This run uses the IHP SG13G2 PDK with a modified .lib file. The gates' delay, capacitance and power values were changed, so the results differ from those of the original IHP SG13G2. The other PDK files (.lef, .gds, wire RC) are unchanged.

<file path="config.mk">
export PLATFORM = ihp-sg13g2
export DESIGN_NAME = wash_cycle_controller
export DESIGN_NICKNAME = d
export VERILOG_FILES = /design/src/rtl/wash_cycle_controller.sv
export SDC_FILE = /design/constraint.sdc
export NUM_CORES = 1
export LEC_CHECK = 0
export BUFFER_PORTS_ARGS = -buffer_cell sg13g2_buf_1
export CAP_MARGIN = 5
export CORE_AREA = 22 22 85 88
export CTS_CLUSTER_SIZE = 8
export DETAILED_ROUTE_END_ITERATION = 10
export DIE_AREA = 0 0 107 110
export GPL_ROUTABILITY_DRIVEN = 1
export LIB_FILES = /design/modified/sg13g2_stdcell_typ_1p20V_25C.lib
export SYNTH_ARGS = -nofsm -noshare
export SYNTH_HDL_FRONTEND = slang
export SYNTH_SLANG_ARGS = --single-unit
</file>
<file path="constraint.sdc">
create_clock -name clock -period 0.8 [get_ports clock]
set_input_delay 0.08 -clock clock [delete_from_list [all_inputs] [get_ports clock]]
set_output_delay 0.08 -clock clock [all_outputs]
set_load 0.1 [all_outputs]
</file>
<file path="src/rtl/wash_cycle_controller.sv">
// Master washing-machine sequencer: start, ready, fill, heat, wash, rinse, spin.
// Optional watchdog/fault state under WASH_CTRL_WATCHDOG_EN.
module wash_cycle_controller #(
   parameter int CYCLE_CNT_W = 8,
   parameter int WDOG_LIMIT  = 31,
   parameter int WDOG_W      = 5
) (
   input  logic                   clock,
   input  logic                   reset,
   input  logic                   door_Closed,
   input  logic                   start_Button,
   input  logic                   sig_Full,
   input  logic                   sig_Temperature,
   input  logic                   sig_Wash_Completed,
   input  logic                   sig_Rinse_Completed,
   input  logic                   sig_Spin_Completed,
   input  logic                   fault_Clear,
   output logic [2:0]             state,
   output logic                   water_Valve,
   output logic                   heater,
   output logic                   wash_Motor,
   output logic                   spin_Motor,
   output logic                   drain_Valve,
   output logic                   door_Lock,
   output logic                   cycle_Done,
   output logic [CYCLE_CNT_W-1:0] cycles_Completed,
   output logic                   fault
);

   typedef enum logic [2:0] {
      S_START = 3'd0,
      S_READY = 3'd1,
      S_FILL  = 3'd2,
      S_HEAT  = 3'd3,
      S_WASH  = 3'd4,
      S_RINSE = 3'd5,
      S_SPIN  = 3'd6,
      S_FAULT = 3'd7
   } state_t;

   state_t                 state_q, state_d;
   logic                   done_q, done_d;
   logic [CYCLE_CNT_W-1:0] cnt_q, cnt_d;
   logic                   running;
   logic                   flag_cur;

   assign running = (state_q >= S_FILL) && (state_q <= S_SPIN);

   // Only the flag owned by the current state may advance it.
   always_comb begin
      flag_cur = 1'b0;
      case (state_q)
         S_FILL:  flag_cur = sig_Full;
         S_HEAT:  flag_cur = sig_Temperature;
         S_WASH:  flag_cur = sig_Wash_Completed;
         S_RINSE: flag_cur = sig_Rinse_Completed;
         S_SPIN:  flag_cur = sig_Spin_Completed;
         default: flag_cur = 1'b0;
      endcase
   end

`ifdef WASH_CTRL_WATCHDOG_EN
   logic [WDOG_W-1:0] wdog_q, wdog_d;
`else
   logic unused_cfg;
   assign unused_cfg = fault_Clear ^ (WDOG_LIMIT > 0) ^ (WDOG_W > 0);
`endif

   always_comb begin
      state_d = state_q;
      done_d  = 1'b0;
      cnt_d   = cnt_q;
      case (state_q)
         S_START: if (door_Closed) state_d = S_READY;
         S_READY: begin
            if (!door_Closed)      state_d = S_START;
            else if (start_Button) state_d = S_FILL;
         end
         S_FILL:  if (flag_cur) state_d = S_HEAT;
         S_HEAT:  if (flag_cur) state_d = S_WASH;
         S_WASH:  if (flag_cur) state_d = S_RINSE;
         S_RINSE: if (flag_cur) state_d = S_SPIN;
         S_SPIN: begin
            if (flag_cur) begin
               state_d = S_START;
               done_d  = 1'b1;
               if (cnt_q != '1) cnt_d = cnt_q + 1'b1;
            end
         end
         default: begin
`ifdef WASH_CTRL_WATCHDOG_EN
            if (fault_Clear) state_d = S_FAULT == state_q ? S_START : state_q;
`else
            state_d = S_START;
`endif
         end
      endcase
`ifdef WASH_CTRL_WATCHDOG_EN
      // An open door trumps everything; a flag beats an expiring watchdog.
      if (running) begin
         if (!door_Closed) begin
            state_d = S_FAULT;
            done_d  = 1'b0;
            cnt_d   = cnt_q;
         end else if (!flag_cur &&
                      wdog_q >= WDOG_W'(WDOG_LIMIT - 1)) begin
            state_d = S_FAULT;
         end
      end
      wdog_d = (running && state_d == state_q) ? wdog_q + 1'b1 : '0;
`endif
   end

   always_ff @(posedge clock or posedge reset) begin
      if (reset) begin
         state_q <= S_START;
         done_q  <= 1'b0;
         cnt_q   <= '0;
      end else begin
         state_q <= state_d;
         done_q  <= done_d;
         cnt_q   <= cnt_d;
      end
   end

`ifdef WASH_CTRL_WATCHDOG_EN
   always_ff @(posedge clock or posedge reset) begin
      if (reset) wdog_q <= '0;
      else       wdog_q <= wdog_d;
   end
   assign fault = (state_q == S_FAULT);
`else
   assign fault = 1'b0;
`endif

   assign state            = state_q;
   assign water_Valve      = (state_q == S_FILL);
   assign heater           = (state_q == S_HEAT);
   assign wash_Motor       = (state_q == S_WASH) || (state_q == S_RINSE);
   assign spin_Motor       = (state_q == S_SPIN);
   assign drain_Valve      = (state_q == S_RINSE) || (state_q == S_SPIN);
   assign door_Lock        = (state_q != S_START) && (state_q != S_READY);
   assign cycle_Done       = done_q;
   assign cycles_Completed = cnt_q;

endmodule

</file>
<file path="ihp-sg13g2_excerpts/config.mk">
# From ihp-sg13g2/config.mk (excerpt)
# The design's config.mk overrides what is set with ?=.
export DONT_USE_CELLS += \
sg13g2_lgcp_1 \
sg13g2_sighold \
sg13g2_slgcp_1 \
sg13g2_dfrbp_2
export IO_PLACER_V ?= Metal2
export IO_PLACER_H ?= Metal3
export MIN_ROUTING_LAYER    ?= Metal2
export MAX_ROUTING_LAYER    ?= Metal5
</file>
<file path="ihp-sg13g2_excerpts/tech.lef">
# From ihp-sg13g2/lef/sg13g2_tech.lef (excerpt)
LAYER Metal2
  TYPE ROUTING ;
  DIRECTION VERTICAL ;
  PITCH 0.48 ;
  WIDTH 0.20 ;
END Metal2
LAYER Metal3
  TYPE ROUTING ;
  DIRECTION HORIZONTAL ;
  PITCH 0.42 ;
  WIDTH 0.20 ;
END Metal3
LAYER Metal4
  TYPE ROUTING ;
  DIRECTION VERTICAL ;
  PITCH 0.48 ;
  WIDTH 0.20 ;
END Metal4
LAYER Metal5
  TYPE ROUTING ;
  DIRECTION HORIZONTAL ;
  PITCH 0.42 ;
  WIDTH 0.20 ;
END Metal5
# From ihp-sg13g2/lef/sg13g2_stdcell.lef (excerpt)
SITE CoreSite
  CLASS CORE ;
  SIZE 0.48 BY 3.78 ;
END CoreSite
</file>
<file path="ihp-sg13g2_excerpts/setRC.tcl">
# From ihp-sg13g2/setRC.tcl (excerpt)
# kohm/um and pF/um, for estimates until the routed wires are extracted.
set_layer_rc -layer Metal2 -resistance 2.53519E-03 -capacitance 1.69121E-04
set_layer_rc -layer Metal3 -resistance 1.54329E-03 -capacitance 1.82832E-04
set_layer_rc -layer Metal4 -resistance 6.31424E-04 -capacitance 1.66454E-04
set_layer_rc -layer Metal5 -resistance 6.84051E-04 -capacitance 8.57431E-05
set_wire_rc -signal -resistance 2.07259E-03 -capacitance 1.73072E-04
set_wire_rc -clock -resistance 2.48603E-03 -capacitance 1.44812E-04
</file>
<file path="ihp-sg13g2_excerpts/modified/cells.lib">
/* modified .lib (not the original values) */
/* Excerpt of the modified library that the flow read. It holds, for a selection of cell families,
   the type with the most instances after synthesis of the first run. It also covers part of the
   worst setup path after layout of the first run. Delay tables are given for some arcs of that
   path, cut to the rows and columns near its slews and loads. The other tables are samples, cut to
   their first index points. Everything else is left out. */
/* /design/modified/sg13g2_stdcell_typ_1p20V_25C.lib (modified) */
library (sg13g2_stdcell_typ_1p20V_25C) {
  delay_model : table_lookup;
  capacitive_load_unit (1,pf);
  leakage_power_unit : "1pW";
  time_unit : "1ns";
  voltage_unit : "1V";
  nom_voltage : 1.2;
  power_lut_template (POWER_7x7ds1) {
    variable_1 : input_transition_time;
    variable_2 : total_output_net_capacitance;
  }
  lu_table_template (TIMING_DELAY_7x7ds1) {
    variable_1 : input_net_transition;
    variable_2 : total_output_net_capacitance;
  }
  power_lut_template (passive_POWER_7x1ds1) {
    variable_1 : input_transition_time;
  }
  cell (sg13g2_a21oi_1) {
    area : 9.072;
    cell_leakage_power : 45.7908;
    pin (Y) {
      direction : "output";
      function : "!((A1*A2)+B1)";
      timing () {
        related_pin : "A1";
        timing_sense : negative_unate;
        timing_type : combinational;
        cell_rise (TIMING_DELAY_7x7ds1) {
          index_1 ("0.0186, 0.0966, 0.174");
          index_2 ("0.001, 0.0234");
          values ( \
            "0.0262697, 0.100074", \
            "0.0406828, 0.118251", \
            "0.0485725, 0.133533" \
          );
        }
      }
    }
    pin (A1) {
      direction : "input";
      capacitance : 0.00232072;
      rise_capacitance : 0.00229916;
      fall_capacitance : 0.00234228;
    }
    pin (A2) {
      direction : "input";
      capacitance : 0.00234811;
      rise_capacitance : 0.00238378;
      fall_capacitance : 0.00231243;
    }
    pin (B1) {
      direction : "input";
      capacitance : 0.00221628;
      rise_capacitance : 0.00227058;
      fall_capacitance : 0.002162;
    }
  }
  cell (sg13g2_and2_1) {
    area : 9.072;
    cell_leakage_power : 57.7962;
    pin (X) {
      direction : "output";
      function : "(A*B)";
      timing () {
        related_pin : "A";
        timing_sense : positive_unate;
        timing_type : combinational;
        cell_rise (TIMING_DELAY_7x7ds1) {
          index_1 ("0.0186, 0.0966, 0.174");
          index_2 ("0.001, 0.0234");
          values ( \
            "0.0404415, 0.0824", \
            "0.0600772, 0.102629", \
            "0.0729627, 0.116019" \
          );
        }
      }
    }
    pin (A) {
      direction : "input";
      capacitance : 0.0022883;
      rise_capacitance : 0.00228993;
      fall_capacitance : 0.00228667;
    }
    pin (B) {
      direction : "input";
      capacitance : 0.00228251;
      rise_capacitance : 0.00233055;
      fall_capacitance : 0.00223447;
    }
  }
  cell (sg13g2_buf_1) {
    area : 7.2576;
    cell_leakage_power : 63.9839;
    pin (X) {
      direction : "output";
      function : "A";
      timing () {
        related_pin : "A";
        timing_sense : positive_unate;
        timing_type : combinational;
        cell_rise (TIMING_DELAY_7x7ds1) {
          index_1 ("0.0186, 0.0966");
          index_2 ("0.001, 0.0234, 0.039");
          values ( \
            "0.0387667, 0.0899457, 0.123935", \
            "0.06472, 0.116398, 0.150443" \
          );
        }
      }
    }
    pin (A) {
      direction : "input";
      capacitance : 0.00208232;
      rise_capacitance : 0.00210931;
      fall_capacitance : 0.00205533;
    }
  }
  cell (sg13g2_buf_2) {
    area : 9.072;
    pin (X) {
      direction : "output";
      function : "A";
      timing () {
        related_pin : "A";
        timing_sense : positive_unate;
        timing_type : combinational;
        cell_rise (TIMING_DELAY_7x7ds1) {
          index_1 ("0.0186, 0.0966, 0.174");
          index_2 ("0.0468, 0.078, 0.1296, 0.216");
          values ( \
            "0.0984376, 0.132574, 0.188696, 0.282606", \
            "0.128484, 0.162583, 0.218666, 0.312395", \
            "0.148535, 0.182686, 0.238838, 0.3326" \
          );
        }
      }
    }
    pin (A) {
      direction : "input";
      capacitance : 0.00240972;
      rise_capacitance : 0.00244996;
      fall_capacitance : 0.00236948;
    }
  }
  cell (sg13g2_dfrbpq_1) {
    area : 48.9888;
    cell_leakage_power : 219.522;
    pin (Q) {
      direction : "output";
      function : "IQ";
    }
    pin (CLK) {
      direction : "input";
      capacitance : 0.00268659;
      rise_capacitance : 0.00288027;
      fall_capacitance : 0.00246063;
      internal_power () {
        rise_power (passive_POWER_7x1ds1) {
          index_1 ("0.0186, 0.0966");
          values ( \
            "0.00806416, 0.00778216" \
          );
        }
      }
    }
    pin (D) {
      direction : "input";
      capacitance : 0.00137703;
      rise_capacitance : 0.00136724;
      fall_capacitance : 0.00138683;
    }
    pin (RESET_B) {
      direction : "input";
      capacitance : 0.00493406;
      rise_capacitance : 0.00494369;
      fall_capacitance : 0.00492603;
    }
    ff (IQ,IQN) {
      clear : "RESET_B'";
      clocked_on : "CLK";
      next_state : "D";
    }
  }
  cell (sg13g2_dfrbpq_2) {
    area : 50.8032;
    pin (Q) {
      direction : "output";
      function : "IQ";
      timing () {
        related_pin : "CLK";
        timing_sense : non_unate;
        timing_type : rising_edge;
        cell_rise (TIMING_DELAY_7x7ds1) {
          index_1 ("0.0186, 0.0966");
          index_2 ("0.001, 0.0468, 0.078");
          values ( \
            "0.139008, 0.198573, 0.234727", \
            "0.170173, 0.229732, 0.265858" \
          );
        }
      }
    }
    pin (CLK) {
      direction : "input";
      capacitance : 0.00269569;
      rise_capacitance : 0.0028897;
      fall_capacitance : 0.00246934;
    }
    pin (D) {
      direction : "input";
      capacitance : 0.00138058;
      rise_capacitance : 0.00137093;
      fall_capacitance : 0.00139024;
    }
    pin (RESET_B) {
      direction : "input";
      capacitance : 0.0049768;
      rise_capacitance : 0.00498685;
      fall_capacitance : 0.00496843;
    }
    ff (IQ,IQN) {
      clear : "RESET_B'";
      clocked_on : "CLK";
      next_state : "D";
    }
  }
  cell (sg13g2_inv_1) {
    area : 5.4432;
    cell_leakage_power : 27.7214;
    pin (Y) {
      direction : "output";
      function : "!(A)";
      timing () {
        related_pin : "A";
        timing_sense : negative_unate;
        timing_type : combinational;
        cell_rise (TIMING_DELAY_7x7ds1) {
          index_1 ("0.0186, 0.0966");
          index_2 ("0.001, 0.0234");
          values ( \
            "0.0108993, 0.0449954", \
            "0.0211117, 0.0675109" \
          );
        }
      }
    }
    pin (A) {
      direction : "input";
      capacitance : 0.00217926;
      rise_capacitance : 0.00221859;
      fall_capacitance : 0.00213994;
    }
  }
  cell (sg13g2_mux2_1) {
    area : 18.144;
    cell_leakage_power : 128.096;
    pin (X) {
      direction : "output";
      function : "(!S*A0)+(S*A1)";
      timing () {
        related_pin : "A0";
        timing_sense : positive_unate;
        timing_type : combinational;
        cell_rise (TIMING_DELAY_7x7ds1) {
          index_1 ("0.0186, 0.0966");
          index_2 ("0.001, 0.0234, 0.039");
          values ( \
            "0.0443246, 0.0839456, 0.10885", \
            "0.0642493, 0.104057, 0.129016" \
          );
        }
      }
      internal_power () {
        related_pin : "S";
        rise_power (POWER_7x7ds1) {
          index_1 ("0.0186, 0.0966");
          index_2 ("0.001, 0.0234, 0.039");
          values ( \
            "0.00744295, 0.00775504, 0.00777759", \
            "0.00736805, 0.00766432, 0.00771221" \
          );
        }
      }
    }
    pin (A0) {
      direction : "input";
      capacitance : 0.00216883;
      rise_capacitance : 0.00220195;
      fall_capacitance : 0.0021357;
    }
    pin (A1) {
      direction : "input";
      capacitance : 0.00225;
      rise_capacitance : 0.00228298;
      fall_capacitance : 0.00221701;
    }
    pin (S) {
      direction : "input";
      capacitance : 0.00393924;
      rise_capacitance : 0.00397534;
      fall_capacitance : 0.00390314;
    }
  }
  cell (sg13g2_nand2_1) {
    area : 7.2576;
    cell_leakage_power : 39.8103;
    pin (Y) {
      direction : "output";
      function : "!(A*B)";
      timing () {
        related_pin : "A";
        timing_sense : negative_unate;
        timing_type : combinational;
        cell_rise (TIMING_DELAY_7x7ds1) {
          index_1 ("0.0186, 0.0966");
          index_2 ("0.001, 0.0234");
          values ( \
            "0.0147667, 0.0564592", \
            "0.0284086, 0.0841834" \
          );
        }
      }
    }
    pin (A) {
      direction : "input";
      capacitance : 0.00207787;
      rise_capacitance : 0.0021079;
      fall_capacitance : 0.00204784;
    }
    pin (B) {
      direction : "input";
      capacitance : 0.00214425;
      rise_capacitance : 0.00222914;
      fall_capacitance : 0.00205934;
    }
  }
  cell (sg13g2_nor2_1) {
    area : 7.2576;
    cell_leakage_power : 41.4618;
    pin (Y) {
      direction : "output";
      function : "!(A+B)";
      timing () {
        related_pin : "A";
        timing_sense : negative_unate;
        timing_type : combinational;
        cell_rise (TIMING_DELAY_7x7ds1) {
          index_1 ("0.0186, 0.0966, 0.174");
          index_2 ("0.001, 0.0234, 0.039");
          values ( \
            "0.0272661, 0.112396, 0.170752", \
            "0.0426469, 0.132626, 0.191179", \
            "0.0510042, 0.150277, 0.209577" \
          );
        }
      }
    }
    pin (A) {
      direction : "input";
      capacitance : 0.00203726;
      rise_capacitance : 0.00201816;
      fall_capacitance : 0.00205635;
    }
    pin (B) {
      direction : "input";
      capacitance : 0.00195577;
      rise_capacitance : 0.00200516;
      fall_capacitance : 0.00190638;
    }
  }
  cell (sg13g2_o21ai_1) {
    area : 9.072;
    cell_leakage_power : 87.3816;
    pin (Y) {
      direction : "output";
      function : "!((A1+A2)*B1)";
      timing () {
        related_pin : "A1";
        timing_sense : negative_unate;
        timing_type : combinational;
        cell_rise (TIMING_DELAY_7x7ds1) {
          index_1 ("0.0186, 0.0966");
          index_2 ("0.001, 0.0234, 0.039");
          values ( \
            "0.0380997, 0.127467, 0.188661", \
            "0.0543485, 0.145938, 0.207293" \
          );
        }
      }
      internal_power () {
        related_pin : "B1";
        rise_power (POWER_7x7ds1) {
          index_1 ("0.0186, 0.0966, 0.174");
          index_2 ("0.001, 0.0234, 0.039");
          values ( \
            "0.00177792, 0.00231708, 0.00230907", \
            "0.00161691, 0.00206929, 0.0021102", \
            "0.00177258, 0.00191743, 0.00206058" \
          );
        }
      }
    }
    pin (A1) {
      direction : "input";
      capacitance : 0.0030344;
      rise_capacitance : 0.00311776;
      fall_capacitance : 0.00295103;
    }
    pin (A2) {
      direction : "input";
      capacitance : 0.00300654;
      rise_capacitance : 0.00317479;
      fall_capacitance : 0.00283829;
    }
    pin (B1) {
      direction : "input";
      capacitance : 0.00288867;
      rise_capacitance : 0.00296966;
      fall_capacitance : 0.00280768;
    }
  }
  cell (sg13g2_or2_1) {
    area : 9.072;
    cell_leakage_power : 78.1286;
    pin (X) {
      direction : "output";
      function : "(A+B)";
      timing () {
        related_pin : "A";
        timing_sense : positive_unate;
        timing_type : combinational;
        cell_rise (TIMING_DELAY_7x7ds1) {
          index_1 ("0.0186, 0.0966");
          index_2 ("0.001, 0.0234");
          values ( \
            "0.054112, 0.117447", \
            "0.0897892, 0.153627" \
          );
        }
      }
    }
    pin (A) {
      direction : "input";
      capacitance : 0.00162938;
      rise_capacitance : 0.00162314;
      fall_capacitance : 0.00163561;
    }
    pin (B) {
      direction : "input";
      capacitance : 0.0015161;
      rise_capacitance : 0.00155031;
      fall_capacitance : 0.00148188;
    }
  }
  cell (sg13g2_tielo) {
    area : 7.2576;
    cell_leakage_power : 24.8746;
    pin (L_LO) {
      direction : "output";
      function : "0";
    }
  }
  cell (sg13g2_xnor2_1) {
    area : 14.5152;
    cell_leakage_power : 128.546;
    pin (Y) {
      direction : "output";
      function : "!(A^B)";
      timing () {
        related_pin : "A";
        timing_sense : non_unate;
        timing_type : combinational;
        cell_rise (TIMING_DELAY_7x7ds1) {
          index_1 ("0.0186, 0.0966, 0.174");
          index_2 ("0.001, 0.0234");
          values ( \
            "0.0500444, 0.171502", \
            "0.0753828, 0.201096", \
            "0.0911234, 0.226658" \
          );
        }
      }
    }
    pin (A) {
      direction : "input";
      capacitance : 0.00393525;
      rise_capacitance : 0.00395849;
      fall_capacitance : 0.00391202;
    }
    pin (B) {
      direction : "input";
      capacitance : 0.00356182;
      rise_capacitance : 0.00357673;
      fall_capacitance : 0.00354691;
    }
  }
}
</file>
# results with the modified .lib
; Word-level counts from Yosys, hierarchy flattened
; Index checks and enable logic that the tools add are counted.
[word_totals]
register_bits = 12
input_bits = 10
output_inout_bits = 19
elab_cells = 38
[op_classes]
addsub = 1
eq_ne = 15
muxes = 12
n_reduce_logical = 7
[ops]
columns = operator, count
row1 = $mux W3, 8
row2 = $pmux W3 S7, 1
row3 = $eq A3 B3 Y1 const B, 3
row4 = $add A8 B1 Y8 const B, 1
row5 = $ne A8 B8 Y1 const B, 1
row6 = $reduce_and A7 Y1, 1
row7 = $eq A3 B2 Y1 const B, 2
row8 = $ne A2 B1 Y1 const B, 3
row9 = $ne A2 B2 Y1 const B, 3
row10 = $pmux W1 S5, 1
row11 = $eq A3 B1 Y1 const B, 1
row12 = $logic_not A3 Y1, 1
row13 = $ne A3 B1 Y1 const B, 1
row14 = $ne A3 B3 Y1 const B, 1
row15 = $reduce_and A3 Y1, 1
row16 = $reduce_bool A3 Y1, 1
row17 = $logic_or A1 B1 Y1, 2
row18 = $mux W1, 2
row19 = $logic_and A1 B1 Y1, 1

; Logic depth before layout (Yosys ltp)
; Gate-level depths: netlist of the first run.
[depth]
word_depth = 4
ltp_mapped = 5
depth_no_buf = 4

; Worst setup path before layout of the first run
; No wires, ideal clock.
[synth_path]
path_type = register to register
from = register state_q[2], in the netlist state[2]
to = register state_q[0], in the netlist state[0]
setup_time_ns = 0.099
arrival_time_ns = 1.117
required_ns = 0.701
slack_ns = -0.416
stages_incl_launch_ff = 5
n_path_buf = 0
period_less_slack_ns = 1.216
cell_sequence = dfrbpq_1 > nor2b_1 > a22oi_1 > nand4_1 > nand3_1
[synth_between]
elab_chain_cells = 4
elab_cells_between_ends = 17
classes_between = 13 x eq/ne / 2 x mux / 2 x reduce/logical
[synth_rtl]
columns = element, line_no
row1 = from (decl), 41  ; state_t state_q, state_d;
row2 = from (signal assigned), 120  ; state_q <= state_d;
row3 = $eq A3 B3 Y1 / $eq A3 B2 Y1 (equally long branches), "52, 73"
row4 = $pmux W1 S5, 52  ; case (state_q)
row5 = $ne A2 B2 Y1 (no source line) / $ne A2 B1 Y1 (equally long branches), -
row6 = $reduce_and A7 Y1 (no source line), -
; Several ways; a longest one is shown, not always the timed one.
; A chain may end at the register's enable or synchronous reset.

; Worst setup path in the final report of the first run
[layout_path]
from = register state_q[1], in the netlist state[1]
to = output state[1]
[layout_lines]
columns = element, line_no
row1 = to (decl), 18  ; output logic [2:0] state,
; No word-level cell between the ends.

; Use of the excerpt's cells after synthesis of the first run
[synth_cells_by_type]
columns = cell_type, count, total_area_um2
row1 = dfrbpq_1, 12, 587.9
row2 = nand2_1, 9, 65.3
row3 = o21ai_1, 8, 72.6
row4 = nor2_1, 8, 58.1
row5 = mux2_1, 5, 90.7
row6 = a21oi_1, 5, 45.4
row7 = inv_1, 5, 27.2
row8 = and2_1, 3, 27.2
row9 = buf_1, 2, 14.5
row10 = xnor2_1, 1, 14.5
row11 = or2_1, 1, 9.1
row12 = tielo, 1, 7.3
row13 = other types (12), 21, 235.8
row14 = total, 81, 1255.5

; Worst setup path after layout of the first run, arc by arc
; Loads are pin plus wire capacitance. Wire resistance can move a delay away from a plain table lookup.
[layout_path_start]
path_type = register to output
launch_clock_arrival_ns = 0.1293
[layout_path_arcs]
columns = cell_type, arc, edges, wire_delay_in_ns, input_transition_ns, load_cap_pF, arc_delay_ns
row1 = dfrbpq_2, CLK -> Q, rise -> rise, 0.0000, 0.0516, 0.0091, 0.1627
row2 = buf_1, A -> X, rise -> rise, 0.0001, 0.0275, 0.0283, 0.1035
row3 = buf_1, A -> X, rise -> rise, 0.0004, 0.0946, 0.0096, 0.0839
row4 = buf_2, A -> X, rise -> rise, 0.0001, 0.0386, 0.1053, 0.1688
[layout_capture]
arrival_time_ns = 0.6504
required_ns = 0.7200
slack_ns = 0.0696

# results with the modified .lib
==> results.json, run 1 <==
{
  "first_global_vias": 610,
  "area_growth_pct": 29.77,
  "syn_inst": 81,
  "finalPower_mw": 2.725,
  "drc": 0,
  "end_kind": "output port",
  "initial_core_util": 0.3107,
  "cts_tree": "built",
  "wl_per_cell_um": 21.79,
  "numCtsBuffers": 3,
  "synth_nets": 91,
  "synth.top_cell.area_share": 0.4682,
  "crit_type": "register to output port",
  "drv_cap": 0,
  "critPathRequiredTime_ns": 0.72,
  "drive_above_1_share": 0.3190,
  "gp_congestion": 0.5599,
  "crit_slowest_cell": "buf_2",
  "ys_seq_area_frac": 0.4682,
  "cts_setup_buffers": 0,
  "hold_path.class": "input pin to register",
  "fin_crit_sh": 0.9130,
  "ys_seq_elements": 12,
  "die_h_um": 110,
  "yosysUniqueCellTypes": 24,
  "port_buffers": 26,
  "nets": 127,
  "vias": 622,
  "tightestPinTransition_ns": 0.1713,
  "routed_wl_mm": 2.528,
  "core_area_sq_um": 4041,
  "p_switching_mw": 1.471,
  "place_area_sq_um": 1595,
  "slowest_delay_ns": 0.17,
  "diodes": 0,
  "grt_max_degree": 9,
  "fanout_violations": 0,
  "clkSinkCount": 12,
  "pwr-share-seq": 0.302,
  "setup_violations": 0,
  "synthTopCellsByArea": "dfrbpq_1 47%, mux2_1 7.2%, o21ai_1 5.8%",
  "synth_top_area_cell": "dfrbpq_1",
  "cts_buffer_depth": 2,
  "fmax_mhz": 1369,
  "postLayoutCoreUtil": 0.4032,
  "path_clk_slew_ns": 0.05,
  "drt_iter0_drc": 61,
  "avgSynthCellArea_sq_um": 15.50,
  "crit_top_cell": "buf_1",
  "power.leakage_nw": 69.47,
  "ant_nets": 0,
  "hold_viol": 0,
  "hpwl_mm": 2.147,
  "skew_ns": 0.003100,
  "cts_resized": 0,
  "p_int_mw": 1.254,
  "die_w_um": 107,
  "setup_slack_ns": 0.06963,
  "cts-root-buf": "buf_2",
  "ys_warn_count": 1,
  "antenna_found_initial": 0,
  "htreeDepth": 1,
  "hold_slack_ns": 0.07446,
  "crit_family": "buffers and inverters",
  "grt_overflow": 0,
  "postLayoutCellArea_sq_um": 1629,
  "ios": 29,
  "grt_pass1_wl_mm": 3.996,
  "startpoint_type": "register",
  "rsz0062_at_grt": "false",
  "clockPowerShare": 0.068,
  "maxSlewHeadroom": 0.9317,
  "worstPathCellList": "buf_1 -> buf_1 -> buf_2",
  "maxSlewViolCount": 0,
  "hold_buffers": 0,
  "swShare": 0.5398,
  "combPwrFrac": 0.630,
  "dp_slack_ns": 0.1717,
  "vias_per_cell": 5.362,
  "cp.arrival_ns": 0.65,
  "crit_buf_inv": 3,
  "vdd_drop_max_v": 0.01346,
  "insertion_delay_ns": 0.13,
  "path_max_fanout": 8,
  "grt_usage": 0.03190,
  "fin_crit_ns": 0.7304,
  "dieArea_sq_um": 11770,
  "rows": 17,
  "firstDrtPassIters": 4,
  "nWellTaps": 0,
  "syn_area_sq_um": 1256,
  "outcome": "complete, no violations",
  "power.density_nw_per_um2": 1673
}
final cells by class:
cell class / count / area (sq um)
Fill cell: 262 / 2411
Timing Repair Buffer: 33 / 324.8
Tie cell: 1 / 7.258
Clock buffer: 4 / 34.47
Inverter: 5 / 27.22
Sequential cell: 12 / 600.6
Multi-Input combinational cell: 61 / 635.0
cells by family after synthesis:
family / count (synthesis) / share of synthesized area
buf+inv: 7 / 0.03324
mux: 5 / 0.07226
xor+xnor: 1 / 0.01156
compound gates: 17 / 0.1315
flops: 12 / 0.4682
other cells: 1 / 0.005781
simple gates: 38 / 0.2775
layout by cell type, fill, tap and decap left out, drive strengths merged:
| cell | count |
|---|---|
| buf | 37 |
| o21ai | 8 |
| a21oi | 5 |
| nand4 | 3 |
| nor2b | 6 |
| and2 | 3 |
| dfrbpq | 12 |
| nand3 | 1 |
| a21o | 2 |
| and3 | 1 |
| nor2 | 8 |
| or2 | 1 |
| inv | 5 |
| nor4 | 1 |
| nand2 | 10 |
| mux2 | 5 |
| a22oi | 2 |
| and4 | 1 |
| nor3 | 1 |
| tielo | 1 |
| xnor2 | 1 |
| nand2b | 2 |
sequential cells by signal (all words and copies together) (netlist names):
signal / flops
state: 3
cycle_Done: 1
cycles_Completed: 8
layer usage:
layer / wire length (um) / up-vias / GRT usage / share of wire
Metal5: 0 / - / 0 / 0
Metal4: 49 / 0 / 0 / 0.019
Metal3: 1326 / 7 / 0.05414 / 0.52
Metal2: 1153 / 262 / 0.07557 / 0.46
Metal1: - / 353 / - / -
power by group through the flow:
stage / combinational (mW) / sequential (mW) / clock [mW]
after floorplan: 0.851 / 1.31 / 0
after global placement: 1.71 / 0.831 / 0
after detailed placement: 1.73 / 0.835 / 0
after CTS: 1.73 / 0.826 / 0.195
after global routing: 1.83 / 0.839 / 0.214
final: 1.72 / 0.822 / 0.186
worst register-to-register path, delay by kind of cell (launching register included):
family / cells / stage delay (ns)
AND/OR/NAND/NOR: 3 / 0.28
flip-flops: 1 / 0.18
multiplexers: 1 / 0.08
cell usage after synthesis:
cell,instances
nand4_1,3
and3_1,1
xnor2_1,1
nor2_1,8
nor3_1,1
a22oi_1,2
nand2_2,1
nand2b_2,1
dfrbpq_1,12
and2_1,3
tielo,1
a21oi_1,5
o21ai_1,8
nand2b_1,1
inv_1,5
nand3_1,1
nand2_1,9
nor2b_1,6
mux2_1,5
a21o_1,2
or2_1,1
nor4_2,1
and4_1,1
buf_1,2
worst paths after layout:
kind                                       end                start  cells past startpoint  slack (ns)
setup / recovery                      state[1]             state[1]                      3        0.07
hold / removal                      cycle_Done   sig_Spin_Completed                      3        0.07
setup reg to reg           cycles_Completed[6]             state[0]                      4        0.17
hold reg to reg            cycles_Completed[3]  cycles_Completed[3]                      2        0.22
max in group asynchronous           cycle_Done                reset                      3        0.52
min in group asynchronous             state[1]                reset                      2        0.14
stage by stage:
step | TNS [ns] | std cells
after global routing | 0 | 116
after detailed placement | 0 | 112
after floorplan | -0.09791 | 81
final | 0 | 116
after CTS | 0 | 116
after global placement | 0 | 112
(Power assumes the default switching activity.)
==> run 2, diff against run 1 <==
--- a/config.mk
+++ b/config.mk
@@ -13,6 +13,7 @@
 export DIE_AREA = 0 0 107 110
 export GPL_ROUTABILITY_DRIVEN = 1
 export LIB_FILES = /design/modified/sg13g2_stdcell_typ_1p20V_25C.lib
+export MAX_ROUTING_LAYER = Metal4
 export SYNTH_ARGS = -nofsm -noshare
 export SYNTH_HDL_FRONTEND = slang
 export SYNTH_SLANG_ARGS = --single-unit
# results with the modified .lib
==> results.json, run 2 (synthesis results as in run 1) <==
{
  "outcome": "complete, no violations",
  "die_h_um": 110,
  "firstDrtPassIters": 4,
  "metal4_usage": 0,
  "grtUsagemetal2": 0.07394,
  "area_growth_pct": 29.77,
  "port_buffers": 26,
  "crit_family": "buffers and inverters",
  "path_max_fanout": 8,
  "ant_nets": 0,
  "grt_use_metal3": 0.05446,
  "rows": 17,
  "skew_ns": 0.002486,
  "finalPower_mw": 2.729,
  "cts-root-buf": "buf_2",
  "r2r-start": "state[0]",
  "end_kind": "output port",
  "grt_overflow": 0,
  "cts_resized": 0,
  "reg2reg_slack_ns": 0.17,
  "vdd_drop_max_v": 0.01348,
  "slowest_delay_ns": 0.19,
  "layout_commonest_cell": "buf_2",
  "nWellTaps": 0,
  "cts_buffer_depth": 2,
  "numCtsBuffers": 3,
  "busiest_layer": "Metal2",
  "startpoint_type": "register",
  "grt_max_degree": 9,
  "clkSinkCount": 12,
  "power.leakage_nw": 69.47,
  "rsz0062_at_grt": "false",
  "hold_depth": 3,
  "tightestPinTransition_ns": 0.1713,
  "power.density_nw_per_um2": 1675,
  "drt_iter0_drc": 48,
  "largest_reg_flops": 8,
  "vias": 621,
  "drc": 0,
  "path_clk_slew_ns": 0.05,
  "fanout_violations": 0,
  "nets": 127,
  "min_from": "sig_Spin_Completed",
  "die_w_um": 107,
  "cts_setup_buffers": 0,
  "initial_core_util": 0.3107,
  "grt_usage": 0.04380,
  "hold_viol": 0,
  "min_to": "cycle_Done",
  "layout.cells.non_filler": 116,
  "drv_cap": 0,
  "cp.arrival_ns": 0.65,
  "vias_per_cell": 5.353,
  "reg2reg_depth": 4,
  "routed_wl_mm": 2.531,
  "setup_violations": 0,
  "ios": 29,
  "first_global_vias": 622,
  "insertion_delay_ns": 0.13,
  "fmax_mhz": 1366,
  "place_inst": 112,
  "htreeDepth": 1,
  "hpwl_mm": 2.147,
  "layout_common_cells": "16 x buf_2, 15 x buf_1, 9 x nand2_1",
  "fill_cells": 262,
  "fin_crit_ns": 0.7320,
  "diodes": 0,
  "antenna_found_initial": 0,
  "hold_buffers": 0,
  "critPathRequiredTime_ns": 0.72,
  "maxSlewViolCount": 0,
  "hold_path.class": "input pin to register",
  "dieArea_sq_um": 11770,
  "crit_type": "register to output port",
  "drive_above_1_share": 0.3190,
  "gp_congestion": 0.7007,
  "core_area_sq_um": 4041,
  "worstPathCellList": "buf_1 -> xnor2_1 -> nor2_2 -> buf_8",
  "wl_per_cell_um": 21.82,
  "crit_slowest_cell": "dfrbpq_2",
  "fin_crit_sh": 0.9150,
  "r2r_end": "cycles_Completed[6]",
  "grt_pass1_wl_mm": 3.988,
  "cts_tree": "built",
  "maxSlewHeadroom": 0.9317,
  "crit_buf_inv": 2
}
==> run 2: cell counts in the layout (fill, tap and decap cells not counted) <==
No cell type changed its count.
==> run 2: worst max path at each step <==
stage	slack, ns	to	cells past startpoint	from
2_1_floorplan	-0.05	state[0]	4	state[2]
3_3_place_gp	0.18	cycles_Completed[6]	4	state[0]
3_5_place_dp	0.17	cycles_Completed[6]	4	state[0]
4_1_cts	0.06	drain_Valve	4	state[0]
5_1_grt	0.008	heater	5	state[1]
6_report	0.07	drain_Valve	4	state[0]
==> run 2: worst min-delay path, cell delays in order <==
cell,delay [ns]
buf_1,0.05
nand2b_2,0.02
nor2_1,0.03
==> run 2: layer usage <==
layer | wire (um) | share of wire | up-vias
Metal5 | 0 | 0 | -
Metal4 | 19 | 0.0075 | 0
Metal3 | 1336 | 0.53 | 2
Metal1 | - | - | 353
Metal2 | 1175 | 0.46 | 266
==> run 2: power by group <==
group	switching (mW)	internal, mW
combinational	1.29	0.434
clock	0.117	0.0686
sequential	0.0712	0.751
total	1.47	1.25
==> run 2: layout make-up <==
| cell class | instances | area [sq um] | share of cell area |
|---|---|---|---|
| multi-input cells | 61 | 635.0 | 0.3898 |
| flip-flops and latches | 12 | 600.6 | 0.3686 |
| repair buffers | 33 | 324.8 | 0.1993 |
| clock buffers | 4 | 34.47 | 0.02116 |
| inverters | 5 | 27.22 | 0.01670 |
| tie cells | 1 | 7.258 | 0.004454 |
==> run 2: per-stage QoR <==
step	setup WS (ns)	hold slack (ns)	TNS, ns	area [sq um]	util
after detailed placement	0.1717	0.2102	0	1595	0.3947
after CTS	0.06188	0.07268	0	1629	0.4032
after global routing	0.008024	0.07326	0	1629	0.4032
after global placement	0.1798	0.2095	0	1595	0.3947
final	0.06800	0.07621	0	1629	0.4032
after floorplan	-0.04858	0.1471	-0.09791	1285	-
